**src/rtl/pipe_pkg.sv**
```systemverilog
// ---------------------------------------------------------------------------
// pipe_pkg: shared types and constants for the pipeline hazard controller.
//   hz_state_t : sequencing FSM states (RUN=0, FLUSH=1, MWAIT=2)
//   RA_W       : default register address width
//   REG_ZERO   : architectural zero register (never a real dependency)
// ---------------------------------------------------------------------------
package pipe_pkg;

  localparam int RA_W = 5;

  localparam logic [RA_W-1:0] REG_ZERO = '0;

  typedef enum logic [1:0] {
    RUN   = 2'd0,
    FLUSH = 2'd1,
    MWAIT = 2'd2
  } hz_state_t;

endpackage

```
**src/rtl/hz_perf_cnt.sv**
```systemverilog
// ---------------------------------------------------------------------------
// hz_perf_cnt: 32-bit event counter, counts once per cycle while en is high.
// Wraps at 2^32 and clears on reset.
// Ports:
//   clk    in   rising-edge clock
//   rst_n  in   asynchronous active-low reset
//   en     in   count enable for this cycle
//   count  out  current count
// ---------------------------------------------------------------------------
module hz_perf_cnt (
  input  logic        clk,
  input  logic        rst_n,
  input  logic        en,
  output logic [31:0] count
);

  always_ff @(posedge clk or negedge rst_n) begin
    if (!rst_n) begin
      count <= '0;
    end else if (en) begin
      count <= count + 32'd1;
    end
  end

endmodule

```
**src/rtl/pipe_hazard_ctrl.sv**
```systemverilog
// ---------------------------------------------------------------------------
// pipe_hazard_ctrl: sequencing controller for the IF/ID, ID/EX and EX/MEM
// pipeline registers of a 5-stage pipe.
//   - load-use hazard: 1-cycle stall of PC and IF/ID, bubble into ID/EX
//   - taken branch in EX: squash IF/ID and ID/EX for FLUSH_CYCLES cycles
//   - data memory busy: freeze PC/IF/ID and hold ID/EX + EX/MEM
// Priority each cycle: mem_wait > ex_branch_tkn > load-use.
// All control outputs are combinational from state and current inputs.
//
// Handshake: mem_wait is a level "not ready" from data memory; while it is
// high pipe_hold=1 and nothing upstream advances. The cycle it drops the
// pipe advances and hazards are evaluated normally in that same cycle.
//
// Ports:
//   clk, rst_n            clock, asynchronous active-low reset
//   id_rs, id_rt          source registers of the instruction in ID
//   id_uses_rt            ID instruction reads rt
//   ex_mem_read, ex_rt    load in EX and its destination register
//   ex_branch_tkn         branch resolved taken in EX
//   mem_wait              data memory not ready
//   pc_write, ifid_write  PC / IF/ID load enables
//   ifid_flush            IF/ID loads a NOP
//   idex_bubble           ID/EX control bits zeroed
//   pipe_hold             ID/EX and EX/MEM hold
//   state_o               FSM state for debug/checkers
//   wait_timeout          sticky: mem_wait run exceeded WAIT_MAX cycles
//   perf_*_cnt            (HAZ_PERF_EN only) stall / flush / hold cycle counts
//
// Optional feature macro: HAZ_PERF_EN (adds performance counters).
// ---------------------------------------------------------------------------
module pipe_hazard_ctrl #(
  parameter int RA_W         = 5,
  parameter int FLUSH_CYCLES = 1,
  parameter int WAIT_MAX     = 15
) (
  input  logic            clk,
  input  logic            rst_n,
  input  logic [RA_W-1:0] id_rs,
  input  logic [RA_W-1:0] id_rt,
  input  logic            id_uses_rt,
  input  logic            ex_mem_read,
  input  logic [RA_W-1:0] ex_rt,
  input  logic            ex_branch_tkn,
  input  logic            mem_wait,
  output logic            pc_write,
  output logic            ifid_write,
  output logic            ifid_flush,
  output logic            idex_bubble,
  output logic            pipe_hold,
  output logic [1:0]      state_o,
`ifdef HAZ_PERF_EN
  output logic [31:0]     perf_stall_cnt,
  output logic [31:0]     perf_flush_cnt,
  output logic [31:0]     perf_wait_cnt,
`endif
  output logic            wait_timeout
);

  import pipe_pkg::*;

  localparam logic [2:0] FC_INIT  = 3'(FLUSH_CYCLES - 1);
  localparam logic [7:0] WAIT_LIM = 8'(WAIT_MAX);

  hz_state_t  state, state_nxt;
  logic [2:0] fcnt, fcnt_nxt;
  logic [7:0] wcnt, wcnt_nxt;
  logic       timeout_nxt;
  logic       load_use;
  logic       ld_stall;

  // Register zero is hard-wired, so a load "to r0" creates no dependency.
  assign load_use = ex_mem_read && (ex_rt != RA_W'(REG_ZERO)) &&
                    ((ex_rt == id_rs) || (id_uses_rt && (ex_rt == id_rt)));

  always_ff @(posedge clk or negedge rst_n) begin
    if (!rst_n) begin
      state        <= RUN;
      fcnt         <= '0;
      wcnt         <= '0;
      wait_timeout <= 1'b0;
    end else begin
      state        <= state_nxt;
      fcnt         <= fcnt_nxt;
      wcnt         <= wcnt_nxt;
      wait_timeout <= timeout_nxt;
    end
  end

  always_comb begin
    state_nxt   = state;
    fcnt_nxt    = fcnt;
    wcnt_nxt    = wcnt;
    timeout_nxt = wait_timeout;
    pc_write    = 1'b1;
    ifid_write  = 1'b1;
    ifid_flush  = 1'b0;
    idex_bubble = 1'b0;
    pipe_hold   = 1'b0;
    ld_stall    = 1'b0;

    if (mem_wait) begin
      // Whole pipe frozen: hazards are not evaluated against held stages,
      // and a pending flush keeps its remaining count.
      pc_write   = 1'b0;
      ifid_write = 1'b0;
      pipe_hold  = 1'b1;
      wcnt_nxt   = (wcnt == 8'hFF) ? wcnt : wcnt + 8'd1;
      if (wcnt == WAIT_LIM) begin
        timeout_nxt = 1'b1;
      end
      if (state != FLUSH) begin
        state_nxt = MWAIT;
      end
    end else begin
      wcnt_nxt = '0;
      if (state == FLUSH) begin
        // EX holds a bubble here, so branch and load-use inputs are ignored.
        ifid_flush  = 1'b1;
        idex_bubble = 1'b1;
        if (fcnt <= 3'd1) begin
          state_nxt = RUN;
          fcnt_nxt  = '0;
        end else begin
          fcnt_nxt = fcnt - 3'd1;
        end
      end else if (ex_branch_tkn) begin
        ifid_flush  = 1'b1;
        idex_bubble = 1'b1;
        if (FLUSH_CYCLES > 1) begin
          state_nxt = FLUSH;
          fcnt_nxt  = FC_INIT;
        end else begin
          state_nxt = RUN;
        end
      end else if (load_use) begin
        pc_write    = 1'b0;
        ifid_write  = 1'b0;
        idex_bubble = 1'b1;
        ld_stall    = 1'b1;
        state_nxt   = RUN;
      end else begin
        state_nxt = RUN;
      end
    end

    // While reset is asserted the pipe runs free with no squashing.
    if (!rst_n) begin
      pc_write    = 1'b1;
      ifid_write  = 1'b1;
      ifid_flush  = 1'b0;
      idex_bubble = 1'b0;
      pipe_hold   = 1'b0;
      ld_stall    = 1'b0;
    end
  end

  assign state_o = state;

`ifdef HAZ_PERF_EN
  hz_perf_cnt u_stall_cnt (.clk(clk), .rst_n(rst_n), .en(ld_stall),   .count(perf_stall_cnt));
  hz_perf_cnt u_flush_cnt (.clk(clk), .rst_n(rst_n), .en(ifid_flush), .count(perf_flush_cnt));
  hz_perf_cnt u_wait_cnt  (.clk(clk), .rst_n(rst_n), .en(pipe_hold),  .count(perf_wait_cnt));
`else
  logic unused_stall;
  assign unused_stall = ld_stall;
`endif

endmodule

```
**config.mk**
```make
export PLATFORM = asap7
export DESIGN_NAME = pipe_hazard_ctrl
export DESIGN_NICKNAME = d
export VERILOG_FILES = /design/src/rtl/pipe_pkg.sv /design/src/rtl/hz_perf_cnt.sv /design/src/rtl/pipe_hazard_ctrl.sv
export SDC_FILE = /design/constraint.sdc
export NUM_CORES = 1
export LEC_CHECK = 0
export ABC_CLOCK_PERIOD_IN_PS = 210
export BUFFER_PORTS_ARGS = -buffer_cell BUFx4_ASAP7_75t_R
export CORE_MARGIN = 1
export CORE_UTILIZATION = 44
export CORNER = TC
export CTS_CLUSTER_DIAMETER = 20
export DETAILED_ROUTE_END_ITERATION = 12
export GPL_TIMING_DRIVEN = 0
export PLACE_DENSITY = 0.76
export SLEW_MARGIN = 10
export SYNTH_ARGS = -nofsm -noshare
export SYNTH_HDL_FRONTEND = slang
export SYNTH_HIERARCHICAL = 1
export SYNTH_MINIMUM_KEEP_SIZE = 0
export SYNTH_SLANG_ARGS = --single-unit
```
**constraint.sdc**
```tcl
# times in ps, capacitances in fF
create_clock -name clk -period 210 [get_ports clk]
set_input_delay 21 -clock clk [delete_from_list [all_inputs] [get_ports clk]]
set_output_delay 21 -clock clk [all_outputs]
set_load 10 [all_outputs]
```
**asap7_excerpts/config.mk**
```make
# Some lines of asap7/config.mk
# A value set with ?= is a default, which the design's own settings replace.
export DONT_USE_CELLS          = *x1p*_ASAP7* *xp*_ASAP7*
export DONT_USE_CELLS          += SDF* ICG*
export IO_PLACER_H             ?= M4
export IO_PLACER_V             ?= M5
export PLACE_DENSITY ?= 0.60
export MIN_ROUTING_LAYER       ?= M2
export MIN_CLK_ROUTING_LAYER   ?= M4
export MAX_ROUTING_LAYER       ?= M7
```
**asap7_excerpts/tech.lef**
```lef
# Some lines of asap7/lef/asap7_tech_1x_201209.lef
LAYER M1
  TYPE ROUTING ;
  DIRECTION VERTICAL ;
  PITCH 0.036 ;
  WIDTH 0.018 ;
END M1
LAYER M2
  TYPE ROUTING ;
  DIRECTION HORIZONTAL ;
  WIDTH 0.018 ;
  PITCH 0.045 0.036 ;
END M2
LAYER M3
  TYPE ROUTING ;
  DIRECTION VERTICAL ;
  PITCH 0.036 ;
  WIDTH 0.018 ;
END M3
LAYER M4
  TYPE ROUTING ;
  DIRECTION HORIZONTAL ;
  PITCH 0.048 ;
  WIDTH 0.024 ;
END M4
LAYER M5
  TYPE ROUTING ;
  DIRECTION VERTICAL ;
  PITCH 0.048 ;
  WIDTH 0.024 ;
END M5
LAYER M6
  TYPE ROUTING ;
  DIRECTION HORIZONTAL ;
  PITCH 0.064 ;
  WIDTH 0.032 ;
END M6
LAYER M7
  TYPE ROUTING ;
  DIRECTION VERTICAL ;
  PITCH 0.064 ;
  WIDTH 0.032 ;
  TYPE ROUTING ;
  DIRECTION VERTICAL ;
END M7
# Some lines of asap7/lef/asap7sc7p5t_28_R_1x_220121a.lef
SITE asap7sc7p5t
  CLASS CORE ;
  SIZE 0.054 BY 0.270 ;
END asap7sc7p5t
```
**asap7_excerpts/setRC.tcl**
```tcl
# Some lines of asap7/setRC.tcl
# Resistance in kohm and capacitance in fF, per um of wire. Final timing uses extracted values instead.
set_layer_rc -layer M2 -resistance 4.62311E-02 -capacitance 1.84542E-01
set_layer_rc -layer M3 -resistance 3.63251E-02 -capacitance 1.53955E-01
set_layer_rc -layer M4 -resistance 2.03083E-02 -capacitance 1.89434E-01
set_layer_rc -layer M5 -resistance 1.93005E-02 -capacitance 1.71593E-01
set_layer_rc -layer M6 -resistance 1.18619E-02 -capacitance 1.76146E-01
set_layer_rc -layer M7 -resistance 1.25311E-02 -capacitance 1.47030E-01
set_wire_rc -signal -resistance 3.23151E-02 -capacitance 1.73323E-01
set_wire_rc -clock -resistance 5.13971E-02 -capacitance 1.44549E-01
```
**asap7_excerpts/cells.lib**
```liberty
/* Parts of the Liberty data used for synthesis and timing (excerpt, values as in the source). It
   holds, for a selection of cell families, the type with the most instances after synthesis of run
   1. Some cells of the worst setup path after layout of run 1 are included. Some of that path's
   arcs have their delay table, in full. The other tables are samples, cut to their first index
   points. All files have the units and conditions of the first. Everything else is left out. */
/* asap7/lib/NLDM/asap7sc7p5t_INVBUF_RVT_TT_nldm_220122.lib.gz */
library (asap7sc7p5t_INVBUF_RVT_TT_nldm_211120) {
  delay_model : table_lookup;
  capacitive_load_unit (1,ff);
  leakage_power_unit : "1pW";
  time_unit : "1ps";
  voltage_unit : "1V";
  nom_temperature : 25;
  nom_voltage : 0.7;
  operating_conditions (PVT_0P7V_25C) {
    process : 1;
    temperature : 25;
    voltage : 0.7;
  }
  cell (INVx1_ASAP7_75t_R) {
    area : 0.04374;
    leakage_power () {
      value : 51.1588;
    }
    pin (Y) {
      direction : output;
      function : "!A";
    }
    pin (A) {
      direction : input;
      capacitance : 0.619928;
    }
  }
}
/* asap7/lib/NLDM/asap7sc7p5t_OA_RVT_TT_nldm_211120.lib.gz */
library (asap7sc7p5t_OA_RVT_TT_nldm_211120) {
  lu_table_template (delay_template_7x7_x1) {
    variable_1 : input_net_transition;
    variable_2 : total_output_net_capacitance;
  }
  cell (OA211x2_ASAP7_75t_R) {
    area : 0.11664;
    leakage_power () {
      value : 158.446;
    }
    pin (Y) {
      direction : output;
      function : "(A1 * B * C) + (A2 * B * C)";
      timing () {
        related_pin : "A1";
        timing_sense : positive_unate;
        timing_type : combinational;
        cell_fall (delay_template_7x7_x1) {
          index_1 ("5, 10, 20, 40, 80, 160, 320");
          index_2 ("1.44, 2.88, 5.76, 11.52, 23.04, 46.08, 92.16");
          values ( \
            "31.6938, 35.6554, 42.0302, 52.7124, 72.2372, 110.007, 185.073", \
            "32.9037, 36.8356, 43.1907, 53.9317, 73.4667, 111.25, 186.32", \
            "35.2463, 39.199, 45.577, 56.3209, 75.8527, 113.639, 188.727", \
            "40.2139, 44.1153, 50.442, 61.1515, 80.6132, 118.37, 193.433", \
            "48.3965, 52.5205, 59.0482, 69.9597, 89.5937, 127.371, 202.461", \
            "60.8467, 65.2466, 72.212, 83.4145, 103.251, 141.152, 216.111", \
            "79.1542, 84.0003, 91.4312, 103.116, 123.28, 161.336, 236.476" \
          );
        }
      }
    }
    pin (A1) {
      direction : input;
      capacitance : 0.488092;
    }
    pin (A2) {
      direction : input;
      capacitance : 0.516908;
    }
    pin (B) {
      direction : input;
      capacitance : 0.393812;
    }
    pin (C) {
      direction : input;
      capacitance : 0.404454;
    }
  }
}
/* asap7/lib/NLDM/asap7sc7p5t_SEQ_RVT_TT_nldm_220123.lib */
library (asap7sc7p5t_SEQ_RVT_TT_nldm_220123) {
  power_lut_template (passive_power_template_7x1) {
    variable_1 : input_transition_time;
  }
  cell (DFFASRHQNx1_ASAP7_75t_R) {
    area : 0.37908;
    leakage_power () {
      value : 288.555;
    }
    pin (QN) {
      direction : output;
      function : "IQN";
    }
    pin (CLK) {
      direction : input;
      capacitance : 0.462899;
      internal_power () {
        when : "(!D * !RESETN * !SETN * !QN)";
        rise_power (passive_power_template_7x1) {
          index_1 ("5, 10, 20");
          values ( \
            "0.267014, 0.264108, 0.259228" \
          );
        }
      }
    }
    pin (D) {
      direction : input;
      capacitance : 0.561679;
    }
    pin (RESETN) {
      direction : input;
      capacitance : 0.73979;
    }
    pin (SETN) {
      direction : input;
      capacitance : 1.07945;
    }
    ff (IQN,IQNN) {
      clear : "!SETN";
      clocked_on : "CLK";
      next_state : "!D";
      preset : "!RESETN";
    }
  }
}
/* asap7/lib/NLDM/asap7sc7p5t_SIMPLE_RVT_TT_nldm_211120.lib.gz */
library (asap7sc7p5t_SIMPLE_RVT_TT_nldm_211120) {
  lu_table_template (delay_template_7x7_x1) {
    variable_1 : input_net_transition;
    variable_2 : total_output_net_capacitance;
  }
  power_lut_template (power_template_7x7_x1) {
    variable_1 : input_transition_time;
    variable_2 : total_output_net_capacitance;
  }
  cell (OR3x1_ASAP7_75t_R) {
    area : 0.08748;
    pin (Y) {
      direction : output;
      function : "(A) + (B) + (C)";
      timing () {
        related_pin : "C";
        timing_sense : positive_unate;
        timing_type : combinational;
        cell_fall (delay_template_7x7_x1) {
          index_1 ("5, 10, 20, 40, 80, 160, 320");
          index_2 ("0.72, 1.44, 2.88, 5.76, 11.52, 23.04, 46.08");
          values ( \
            "27.9606, 31.5357, 37.4773, 47.77, 66.8839, 104.335, 178.991", \
            "29.074, 32.6708, 38.621, 48.8835, 68.0187, 105.477, 180.134", \
            "31.1625, 34.7543, 40.6799, 50.9759, 70.111, 107.56, 182.219", \
            "34.8504, 38.4776, 44.4442, 54.7112, 73.8859, 111.315, 185.969", \
            "40.131, 43.9123, 50.0861, 60.5315, 79.814, 117.305, 191.944", \
            "47.9471, 51.9898, 58.5046, 69.3361, 88.8213, 126.511, 201.259", \
            "60.1479, 64.6324, 71.6151, 82.9485, 102.859, 140.383, 215.225" \
          );
        }
      }
    }
    pin (A) {
      direction : input;
      capacitance : 0.591509;
    }
    pin (B) {
      direction : input;
      capacitance : 0.553062;
    }
    pin (C) {
      direction : input;
      capacitance : 0.553348;
    }
  }
  cell (XNOR2x2_ASAP7_75t_R) {
    area : 0.16038;
    leakage_power () {
      value : 236.537;
    }
    pin (Y) {
      direction : output;
      function : "(A * B) + (!A * !B)";
      internal_power () {
        related_pin : "B";
        when : "!A";
        rise_power (power_template_7x7_x1) {
          index_1 ("5, 10, 20");
          index_2 ("1.44, 2.88, 5.76");
          values ( \
            "0.489691, 0.497529, 0.505231", \
            "0.485732, 0.493245, 0.500665", \
            "0.479902, 0.487415, 0.495257" \
          );
        }
      }
    }
    pin (A) {
      direction : input;
      capacitance : 0.972655;
    }
    pin (B) {
      direction : input;
      capacitance : 0.940348;
    }
  }
}
```
Use of the excerpt's cells after synthesis of run 1

Instances and area:

| cell                          | count | area of all instances (sq um) |
|---|---|---|
| DFFASRHQNx1                   | 10    | 3.791 |
| XNOR2x2                       | 8     | 1.283 |
| INVx1                         | 8     | 0.350 |
| OA211x2                       | 6     | 0.700 |
| OR3x1                         | 2     | 0.175 |
| types not in the excerpt (18) | 35    | 3.587 |
| all cells                     | 69    | 9.885 |

Worst setup path after layout of run 1, arc by arc

Extracted parasitics: loads include the wires, and delays are computed at the effective capacitance, not at the whole load.

Kind: register to register
Launch clock arrival: 39.2 ps

Arc by arc:

| cell        | arc       | edges        | wire delay to the input (ps) | input transition (ps) | fanout | output load (fF) | cell delay (ps) | arrival at the output (ps) |
|---|---|---|---|---|---|---|---|---|
| DFFASRHQNx1 | CLK to QN | rise to fall | 0.0                          | 18.8                  | 2      | 1.43             | 62.6            | 101.9 |
| OR4x2       | D to Y    | fall to fall | 0.2                          | 27.5                  | 4      | 3.89             | 56.8            | 158.8 |
| OR2x6       | A to Y    | fall to fall | 0.4                          | 26.9                  | 5      | 4.14             | 32.9            | 192.1 |
| OR3x1       | C to Y    | fall to fall | 0.4                          | 13.8                  | 2      | 1.57             | 34.0            | 226.5 |
| OA211x2     | A1 to Y   | fall to fall | 0.0                          | 18.5                  | 1      | 0.62             | 32.7            | 259.2 |

Arrival time: 259.2 ps
Data required time: 244.7 ps
Setup slack: -14.6 ps

==> results.py, run 1 <==
metrics = {
    "worst_setup_path": {
        "cpLargestDelayFamily": "simple AND/OR/NAND/NOR gates",
        "startpoint_type": "register",
        "critPathKind": "register to register",
        "path_buf_inv": 0,
        "critPathRequiredTime_ps": 245,
        "crit_fanout": 5,
        "critPathSlowestCell": "DFFASRHQNx1",
        "cp.arrival_ps": 259,
        "cp-end-kind": "register",
        "crit_chain": "OR4x2 -> OR2x6 -> OR3x1 -> OA211x2",
        "max_stage_delay_ps": 63,
    },
    "grt": {
        "grt.total_usage_pct": 5.965,
        "grt_max_degree": 11,
        "grt_pass1_wl_um": 332,
        "grt_overflow": 0,
        "grt_pass1_vias": 848,
    },
    "floorplanning": {
        "die_h_um": 6.739,
        "die_w_um": 6.739,
        "start_util_pct": 45.84,
        "core_sq_um": 21.56,
        "dieArea_sq_um": 45.41,
        "rows": 17,
        "io_pins": 29,
    },
    "sta": {
        "fin_ws_ps": -14.55,
        "clock.fmax_ghz": 4.453,
        "period_minus_slack_ps": 224.6,
        "fin_crit_sh_pct": 106.9,
        "slew_headroom_pct": 84.31,
        "tns_ps": -33.43,
        "drv_slew": 0,
        "rsz0062_at_grt": "true",
        "setup_viol": 4,
        "worst_pin_slew_ps": 50.19,
        "hold_viol": 0,
        "clock-skew-final_ps": 2.836,
        "whs_ps": 6.093,
    },
    "detailed_routing": {
        "routed-via-count": 815,
        "drt_wl_total_um": 208,
        "post_drt_wl_per_cell_um": 1.359,
        "ant_nets": 0,
        "top_layer": "M5",
        "wl_m3_um": 104,
        "via_per_inst": 5.327,
        "dr.pass1.iters": 3,
        "wl_m2_um": 65,
        "first_iter_violations": 21,
        "wl_m4_um": 20,
        "drc_errors": 0,
    },
    "placement": {
        "port_buffers": 27,
        "post-dp-hpwl_um": 156.3,
        "place_congestion": 0.4602,
        "dp.cells": 139,
    },
    "yosys": {
        "yosysWarnings": 32,
        "synth_xor_area_share_pct": 14.60,
        "synth_comb_area_leader": "compound AO/OA/AOI/OAI gates",
        "synth_adder_area_share_pct": 0,
        "syn_area_per_cell_sq_um": 0.1433,
        "seq_area_frac_synth_pct": 38.35,
        "ys_ff_latch": 10,
        "synth_compound_area_share_pct": 21.53,
        "synth_cells": 69,
        "synth-simple-area-share_pct": 18.88,
        "synth_area_sq_um": 9.885,
        "netlist-cell-type-count": 23,
    },
    "finish": {
        "diodes": 0,
        "n_fill_cell": 105,
        "drive_above_1_share_pct": 57.98,
        "finalNonFillerCells": 153,
        "layout_common_cells": "BUFx4 (14), DFFASRHQNx1 (10), TIEHIx1 (10)",
        "layout.nets": 141,
        "area_delta_synth_final_pct": 61.51,
        "final_common_cell": "BUFx4",
        "utilization_pct": 74.04,
    },
    "outcome": {
        "status": "complete, but fails checks",
        "violations": "negative setup slack",
    },
    "clock_network": {
        "clock_path_buffers": 2,
        "h-tree-depth": 1,
        "clkSinkCount": 10,
        "insertion_delay_ps": 40,
        "cts_tree": "built",
        "cts-root-buf": "BUFx2",
        "clk_pin_slew_ps": 20,
        "numCtsBuffers": 3,
    },
    "pwr": {
        "leakage_nw": 13.93,
        "vdd_drop_max_uv": 2954,
        "report.power.total_mw": 0.1383,
        "power_density_nw_per_um2": 8663,
    },
    "worst_hold_path": {
        "worstHoldPathType": "input port to register",
    },
    "run": {
        "maxCapViolCount": 0,
    },
}
## final cells by class
type | instances | area (sq um) | share of cell area (%)
flip-flops and latches | 10 | 3.791 | 23.74
plain buffers | 3 | 0.2333 | 1.461
inverters | 8 | 0.3499 | 2.192
well taps | 34 | 0.9914 | 6.210
repair buffers | 37 | 4.214 | 26.39
tie cells | 11 | 0.4811 | 3.014
multi-input cells | 46 | 5.511 | 34.52
clock buffers | 4 | 0.3937 | 2.466
## power breakdown
part           internal, mW  leakage [nW]  switching, mW  total [mW]
Sequential           0.0375          1.56       0.000762      0.0383
Combinational        0.0283          11.9         0.0219      0.0502
Clock                0.0304         0.443         0.0194      0.0498
Total                0.0962          13.9         0.0421       0.138
## worst paths after layout
path	startpoint	end	slack [ps]	depth (start not counted)
setup / recovery	wcnt[1]$_DFFE_PN0P_	wcnt[6]$_DFFE_PN0P_	-15	4
hold / removal	mem_wait	state_o[1]$_DFF_PN0_	6	2
min in group asynchronous	rst_n	wcnt[3]$_DFFE_PN0P_	17	3
max in group asynchronous	rst_n	wcnt[0]$_DFFE_PN0P_	174	3
hold reg to reg	wait_timeout$_DFFE_PN0P_	wait_timeout$_DFFE_PN0P_	56	1
setup reg to reg	wcnt[1]$_DFFE_PN0P_	wcnt[6]$_DFFE_PN0P_	-15	4
## logic make-up (layout without fill, tap and decap cells)
logic type | Yosys count | count (layout)
compound gates | 18 | 18
xor+xnor | 9 | 9
buf+inv | 11 | 52
flops | 10 | 10
other cells | 2 | 11
simple gates | 19 | 19
## sequential cells by signal, summed over array words and instances, names as in the netlist
| name | flops |
|---|---|
| wcnt | 8 |
| state_o | 1 |
| wait_timeout | 1 |
## metrics by stage
| stage | worst slack, ps | cell area [sq um] |
|---|---|---|
| after CTS | -13.05 | 15.40 |
| after global placement | -27.58 | 14.06 |
| after floorplan | -20.57 | 10.31 |
| after detailed placement | -27.63 | 14.06 |
| after global routing | -17.28 | 15.97 |
| final | -14.55 | 15.97 |
## synthesized netlist by cell type
cell type	number	area [sq um]
OR4x2	1	0.1166
AO21x1	2	0.1750
AO31x2	1	0.2333
OAI21x1	4	0.4666
DFFASRHQNx1	10	3.791
XNOR2x2	8	1.283
OA211x2	6	0.6998
OR4x1	2	0.2041
BUFx2	3	0.2187
OR3x1	2	0.1750
TIEHIx1	1	0.04374
AND5x1	2	0.2333
TIELOx1	1	0.04374
OR2x2	1	0.08748
INVx1	8	0.3499
OR2x6	1	0.1750
NAND2x1	3	0.2624
XOR2x2	1	0.1604
AND2x2	2	0.1750
AND3x1	4	0.3499
OA21x2	2	0.2041
AOI21x1	3	0.3499
NOR2x1	1	0.08748
## what timing repair did
item | CTS | global route
cloned | 0 | 0
hold buffers | 3 | 0
setup endpoints to repair | 11 | 8
pin swaps | 8 | 12
gates resized for setup | 16 | 5
setup buffers | 5 | 2
hold endpoints to repair | 11 | 0
## metal layers
metal | up-vias | track usage [%]
M6 | 0 | 0
M1 | 325 | -
M5 | 0 | 3.184
M3 | 42 | 12.16
M7 | - | 0
M2 | 428 | 10.06
M4 | 20 | 3.984
Power figures use the tool's default switching activity.
==> inputs of run 2 (changes only) <==
--- a/config.mk
+++ b/config.mk
@@ -6,14 +6,13 @@
 export NUM_CORES = 1
 export LEC_CHECK = 0
 export ABC_CLOCK_PERIOD_IN_PS = 210
-export BUFFER_PORTS_ARGS = -buffer_cell BUFx4_ASAP7_75t_R
 export CORE_MARGIN = 1
-export CORE_UTILIZATION = 44
+export CORE_UTILIZATION = 45
 export CORNER = TC
 export CTS_CLUSTER_DIAMETER = 20
 export DETAILED_ROUTE_END_ITERATION = 12
+export DONT_BUFFER_PORTS = 1
 export GPL_TIMING_DRIVEN = 0
-export PLACE_DENSITY = 0.76
 export SLEW_MARGIN = 10
 export SYNTH_ARGS = -nofsm -noshare
 export SYNTH_HDL_FRONTEND = slang
==> run 2 against run 1 <==
The flow still finishes with violations (negative setup slack). Core utilization down 13 points. Non-clock buffer count down 23. Register-to-register slack better by 3 ps. Clock power up 1%. Clock skew down 0.65 ps. Worst setup slack worse by 0.70 ps. Final cell count down 15%. Die area down 1.6%.
==> results.py, run 2 (synthesized netlist as in run 1, its figures left out) <==
metrics = {
    "finish": {
        "area_delta_synth_final_pct": 32.30,
        "diodes": 0,
        "final_common_cell": "BUFx2",
        "layout_common_cells": "BUFx2 (11), DFFASRHQNx1 (10), TIEHIx1 (10)",
        "layout.nets": 118,
        "largest_register_ffs": 8,
        "stdcell_area_sq_um": 13.08,
        "finalNonFillerCells": 130,
        "drive_above_1_share_pct": 48.96,
        "max_flop_register": "wcnt",
    },
    "worst_setup_path": {
        "r2r-end": "wcnt[6]$_DFFE_PN0P_",
        "rr_worst_depth": 4,
        "cp.arrival_ps": 204,
        "reg2reg_from": "wcnt[0]$_DFFE_PN0P_",
        "critPathKind": "input port to primary output",
        "startpoint_type": "input port",
        "cp-end-kind": "primary output",
        "regToRegSetupSlack_ps": -11,
        "crit_fanout": 2,
        "critPathRequiredTime_ps": 189,
    },
    "placement": {
        "dp.cells": 112,
        "dpl_cell_area_sq_um": 11.30,
        "place_congestion": 0.5250,
        "port_buffers": 0,
        "post-dp-hpwl_um": 134.8,
    },
    "sta": {
        "hold_viol": 0,
        "drv_slew": 0,
        "clock.fmax_ghz": 4.440,
        "rsz0062_at_grt": "true",
        "whs_ps": 6.486,
        "fin_crit_sh_pct": 107.3,
        "fin_ws_ps": -15.25,
        "clock-skew-final_ps": 2.188,
        "setup_viol": 5,
        "period_minus_slack_ps": 225.2,
        "slew_headroom_pct": 65.49,
        "worst_pin_slew_ps": 110.4,
    },
    "clock_network": {
        "cts_tree": "built",
        "h-tree-depth": 1,
        "numCtsBuffers": 3,
        "insertion_delay_ps": 40,
        "clkSinkCount": 10,
        "clock_path_buffers": 2,
        "clk_pin_slew_ps": 20,
        "cts-root-buf": "BUFx2",
    },
    "detailed_routing": {
        "drc_errors": 0,
        "post_drt_wl_per_cell_um": 1.354,
        "via_per_inst": 5.423,
        "dr.pass1.iters": 3,
        "ant_nets": 0,
        "routed-via-count": 705,
        "first_iter_violations": 18,
        "drt_wl_total_um": 176,
    },
    "pwr": {
        "leakage_nw": 10.06,
        "vdd_drop_max_uv": 3852,
        "power_density_nw_per_um2": 9366,
    },
    "floorplanning": {
        "dieArea_sq_um": 44.70,
        "start_util_pct": 46.37,
        "rows": 17,
        "die_h_um": 6.686,
        "die_w_um": 6.686,
        "io_pins": 29,
        "core_sq_um": 21.32,
    },
    "grt": {
        "grt_overflow": 0,
        "grt_max_degree": 11,
        "grt_pass1_vias": 724,
        "grt_pass1_wl_um": 290,
        "grt.total_usage_pct": 5.429,
    },
    "outcome": {
        "status": "complete, but fails checks",
        "violations": "negative setup slack",
    },
    "worst_hold_path": {
        "worstHoldPathType": "input port to asynchronous set/reset pin",
    },
    "run": {
        "maxCapViolCount": 0,
    },
}
==> run 2: layer usage <==
layer	vias up	track usage (%)	routed length, um
M1	279	-	-
M2	355	8.914	50
M3	53	10.26	81
M4	18	3.304	25
M5	0	4.577	18
M6	0	0	0
M7	-	0	0
==> run 2: final cells by class <==
cell class,count,area [sq um]
flip-flops and latches,10,3.791
well taps,34,0.9914
clock buffers,4,0.3937
multi-input cells,46,5.526
inverters,8,0.3499
fillers,112,8.238
tie cells,11,0.4811
plain buffers,3,0.2916
repair buffers,14,1.254
==> run 2: per-stage QoR <==
| step | util [%] | TNS [ps] | setup slack, ps | total power [mW] |
|---|---|---|---|---|
| 4_1_cts | 59.17 | -114.9 | -20.77 | 0.1208 |
| 3_5_place_dp | 53.01 | -135.3 | -28.53 | 0.06764 |
| 6_report | 61.35 | -39.09 | -15.25 | 0.1225 |
| 2_1_floorplan | - | -70.16 | -20.57 | 0.06643 |
| 5_1_grt | 61.35 | -59.52 | -17.73 | 0.1264 |
| 3_3_place_gp | 53.01 | -140.0 | -29.19 | 0.06745 |
==> run 2: worst max path at each step <==
stage,from,endpoint,cells after the start
floorplan,wcnt[2]$_DFFE_PN0P_,wcnt[6]$_DFFE_PN0P_,4
global placement,wcnt[2]$_DFFE_PN0P_,wcnt[6]$_DFFE_PN0P_,4
detailed placement,wcnt[2]$_DFFE_PN0P_,wcnt[6]$_DFFE_PN0P_,4
CTS,wcnt[2]$_DFFE_PN0P_,wcnt[2]$_DFFE_PN0P_,5
global route,id_rt[1],pc_write,5
finish,id_rt[1],pc_write,5
==> run 2: critical path: stages <==
cell and delay [ps]:
XNOR2x2 30, OA211x2 36, AO31x2 21, AOI21x1 53, BUFx6f 41
==> run 2: repair_timing <==
action                     4_1_cts  5_1_grt
setup endpoints to repair       10        9
pin swaps                        4        6
hold buffers                     6        0
hold endpoints to repair        11        0
setup buffers                    4        4
resized for setup                4        2
==> run 2: power breakdown <==
group          leakage (nW)  internal [mW]  switching (mW)
registers              1.56         0.0375        0.000862
clock network         0.443         0.0304          0.0200
logic                  8.06         0.0162          0.0175
total                  10.1         0.0841          0.0384
==> inputs of run 3 (changes only) <==
--- a/config.mk
+++ b/config.mk
@@ -6,13 +6,13 @@
 export NUM_CORES = 1
 export LEC_CHECK = 0
 export ABC_CLOCK_PERIOD_IN_PS = 210
-export CORE_MARGIN = 1
 export CORE_UTILIZATION = 45
 export CORNER = TC
 export CTS_CLUSTER_DIAMETER = 20
 export DETAILED_ROUTE_END_ITERATION = 12
 export DONT_BUFFER_PORTS = 1
 export GPL_TIMING_DRIVEN = 0
+export PLACE_DENSITY = 0.7
 export SLEW_MARGIN = 10
 export SYNTH_ARGS = -nofsm -noshare
 export SYNTH_HDL_FRONTEND = slang
==> run 3 against run 2 <==
Via count grew 0.85%. Clock-buffer cell count is the same. Largest power group unchanged. Worst hold slack gained 0.93 ps. Sequential cell count is the same. Combinational power is essentially flat. Non-clock buffer count grew 1. Final cell count grew 0.77%. Routed wire length grew 2.8%. The flow still finishes with violations (negative setup slack).
==> results.py, run 3 (synthesized netlist as in run 1, its figures left out) <==
metrics = {
    "detailed_routing": {
        "first_iter_violations": 39,
        "drc_errors": 0,
        "post_drt_wl_per_cell_um": 1.382,
        "drt_wl_total_um": 181,
        "wl_m2_um": 57,
        "wl_m3_um": 89,
        "wl_m4_um": 19,
        "top_layer": "M5",
        "via_per_inst": 5.427,
        "ant_nets": 0,
        "dr.pass1.iters": 2,
        "routed-via-count": 711,
    },
    "grt": {
        "grt_max_degree": 11,
        "grt.total_usage_pct": 5.782,
        "grt_pass1_vias": 761,
        "grt_pass1_wl_um": 315,
        "grt_overflow": 0,
    },
    "finish": {
        "multi_input_area_sq_um": 5.468,
        "finalNonFillerCells": 131,
        "layout.nets": 119,
        "layout_common_cells": "BUFx2 (11), DFFASRHQNx1 (10), TIEHIx1 (10)",
        "regArea_sq_um": 3.791,
        "area_delta_synth_final_pct": 31.42,
        "diodes": 0,
        "final_common_cell": "BUFx2",
        "largest_register_ffs": 8,
        "n_fill_cell": 118,
        "max_flop_register": "wcnt",
        "drive_above_1_share_pct": 48.45,
        "stdcell_area_sq_um": 12.99,
    },
    "worst_setup_path": {
        "reg2reg_from": "wcnt[2]$_DFFE_PN0P_",
        "cp.arrival_ps": 204,
        "critPathRequiredTime_ps": 189,
        "crit_fanout": 2,
        "rr_worst_depth": 4,
        "crit_path_end": "pc_write",
        "startpoint_type": "input port",
        "regToRegSetupSlack_ps": -13,
        "critical_path.startpoint": "id_rt[1]",
        "r2r-end": "wcnt[6]$_DFFE_PN0P_",
        "critPathKind": "input port to primary output",
        "cp-end-kind": "primary output",
    },
    "sta": {
        "rsz0062_at_grt": "true",
        "drv_slew": 0,
        "fin_crit_sh_pct": 107.0,
        "period_minus_slack_ps": 224.7,
        "fin_ws_ps": -14.70,
        "clock-skew-final_ps": 2.195,
        "hold_viol": 0,
        "whs_ps": 7.417,
        "worst_pin_slew_ps": 110.6,
        "tns_ps": -36.72,
        "setup_viol": 4,
        "slew_headroom_pct": 65.44,
        "clock.fmax_ghz": 4.450,
    },
    "pwr": {
        "report.power.total_mw": 0.1219,
        "vdd_drop_max_uv": 3002,
        "leakage_nw": 9.891,
        "power_density_nw_per_um2": 9384,
    },
    "outcome": {
        "violations": "negative setup slack",
        "status": "complete, but fails checks",
    },
    "clock_network": {
        "cts_tree": "built",
        "clkSinkCount": 10,
        "insertion_delay_ps": 39,
        "clock_path_buffers": 2,
        "cts-root-buf": "BUFx2",
        "h-tree-depth": 1,
        "numCtsBuffers": 3,
        "clk_pin_slew_ps": 20,
    },
    "floorplanning": {
        "core_sq_um": 21.32,
        "io_pins": 29,
        "rows": 17,
        "die_w_um": 6.686,
        "start_util_pct": 46.37,
        "die_h_um": 6.686,
        "dieArea_sq_um": 44.70,
    },
    "worst_hold_path": {
        "worstHoldPathType": "input port to asynchronous set/reset pin",
    },
    "placement": {
        "place_congestion": 0.5012,
        "dp.cells": 112,
        "post-dp-hpwl_um": 134.2,
        "dpl_cell_area_sq_um": 11.30,
        "port_buffers": 0,
    },
    "run": {
        "maxCapViolCount": 0,
    },
}
-- run 3: worst min-delay path by stage --
stage / end / slack, ps / cells after the start
after CTS: wcnt[2]$_DFFE_PN0P_ / 7 / 3
after global placement: wcnt[2]$_DFFE_PN0P_ / 0.04 / 0
after detailed placement: wcnt[2]$_DFFE_PN0P_ / 0.03 / 0
after floorplan: state_o[1]$_DFF_PN0_ / -0.2 / 0
after global routing: wait_timeout$_DFFE_PN0P_ / 7 / 3
final: wcnt[3]$_DFFE_PN0P_ / 7 / 3
-- run 3: metrics by stage --
step | worst slack (ps) | utilization, %
finish | -14.70 | 60.94
global route | -18.06 | 60.94
CTS | -15.81 | 60.53
detailed placement | -29.93 | 53.01
global placement | -28.30 | 53.01
floorplan | -20.57 | -
-- run 3: final cells by class --
type                       instances  share of cell area, %
tap                               34                  7.632
tie                               11                  3.704
sequential                        10                  29.18
timing repair buffer              15                  9.428
inverter                           8                  2.694
multi-input combinational         46                  42.09
clock buffer                       4                  3.030
buffer                             3                  2.245
-- run 3: where the power goes --
part | switching, mW | total, mW | internal [mW]
combinational | 0.0177 | 0.0338 | 0.0161
clock | 0.0194 | 0.0498 | 0.0304
sequential | 0.000763 | 0.0383 | 0.0375
total | 0.0379 | 0.122 | 0.0840
-- run 3: what timing repair did --
action,in CTS,in global routing
pin swaps,4,3
setup buffers,8,1
gates resized for setup,3,0
hold endpoints to repair,11,0
endpoints found under the setup margin,10,5
hold buffers,6,0
-- run 3: critical path: stages --
cell,delay (ps)
XNOR2x2,30
OA211x2,36
AO31x2,21
AOI21x1,53
BUFx6f,41
-- run 3: metal layers --
| metal | vias up | global-route usage (%) |
|---|---|---|
| M1 | 281 | - |
| M2 | 366 | 9.587 |
| M3 | 46 | 11.96 |
| M4 | 18 | 2.915 |
| M5 | 0 | 3.980 |
| M6 | 0 | 0 |
| M7 | - | 0 |
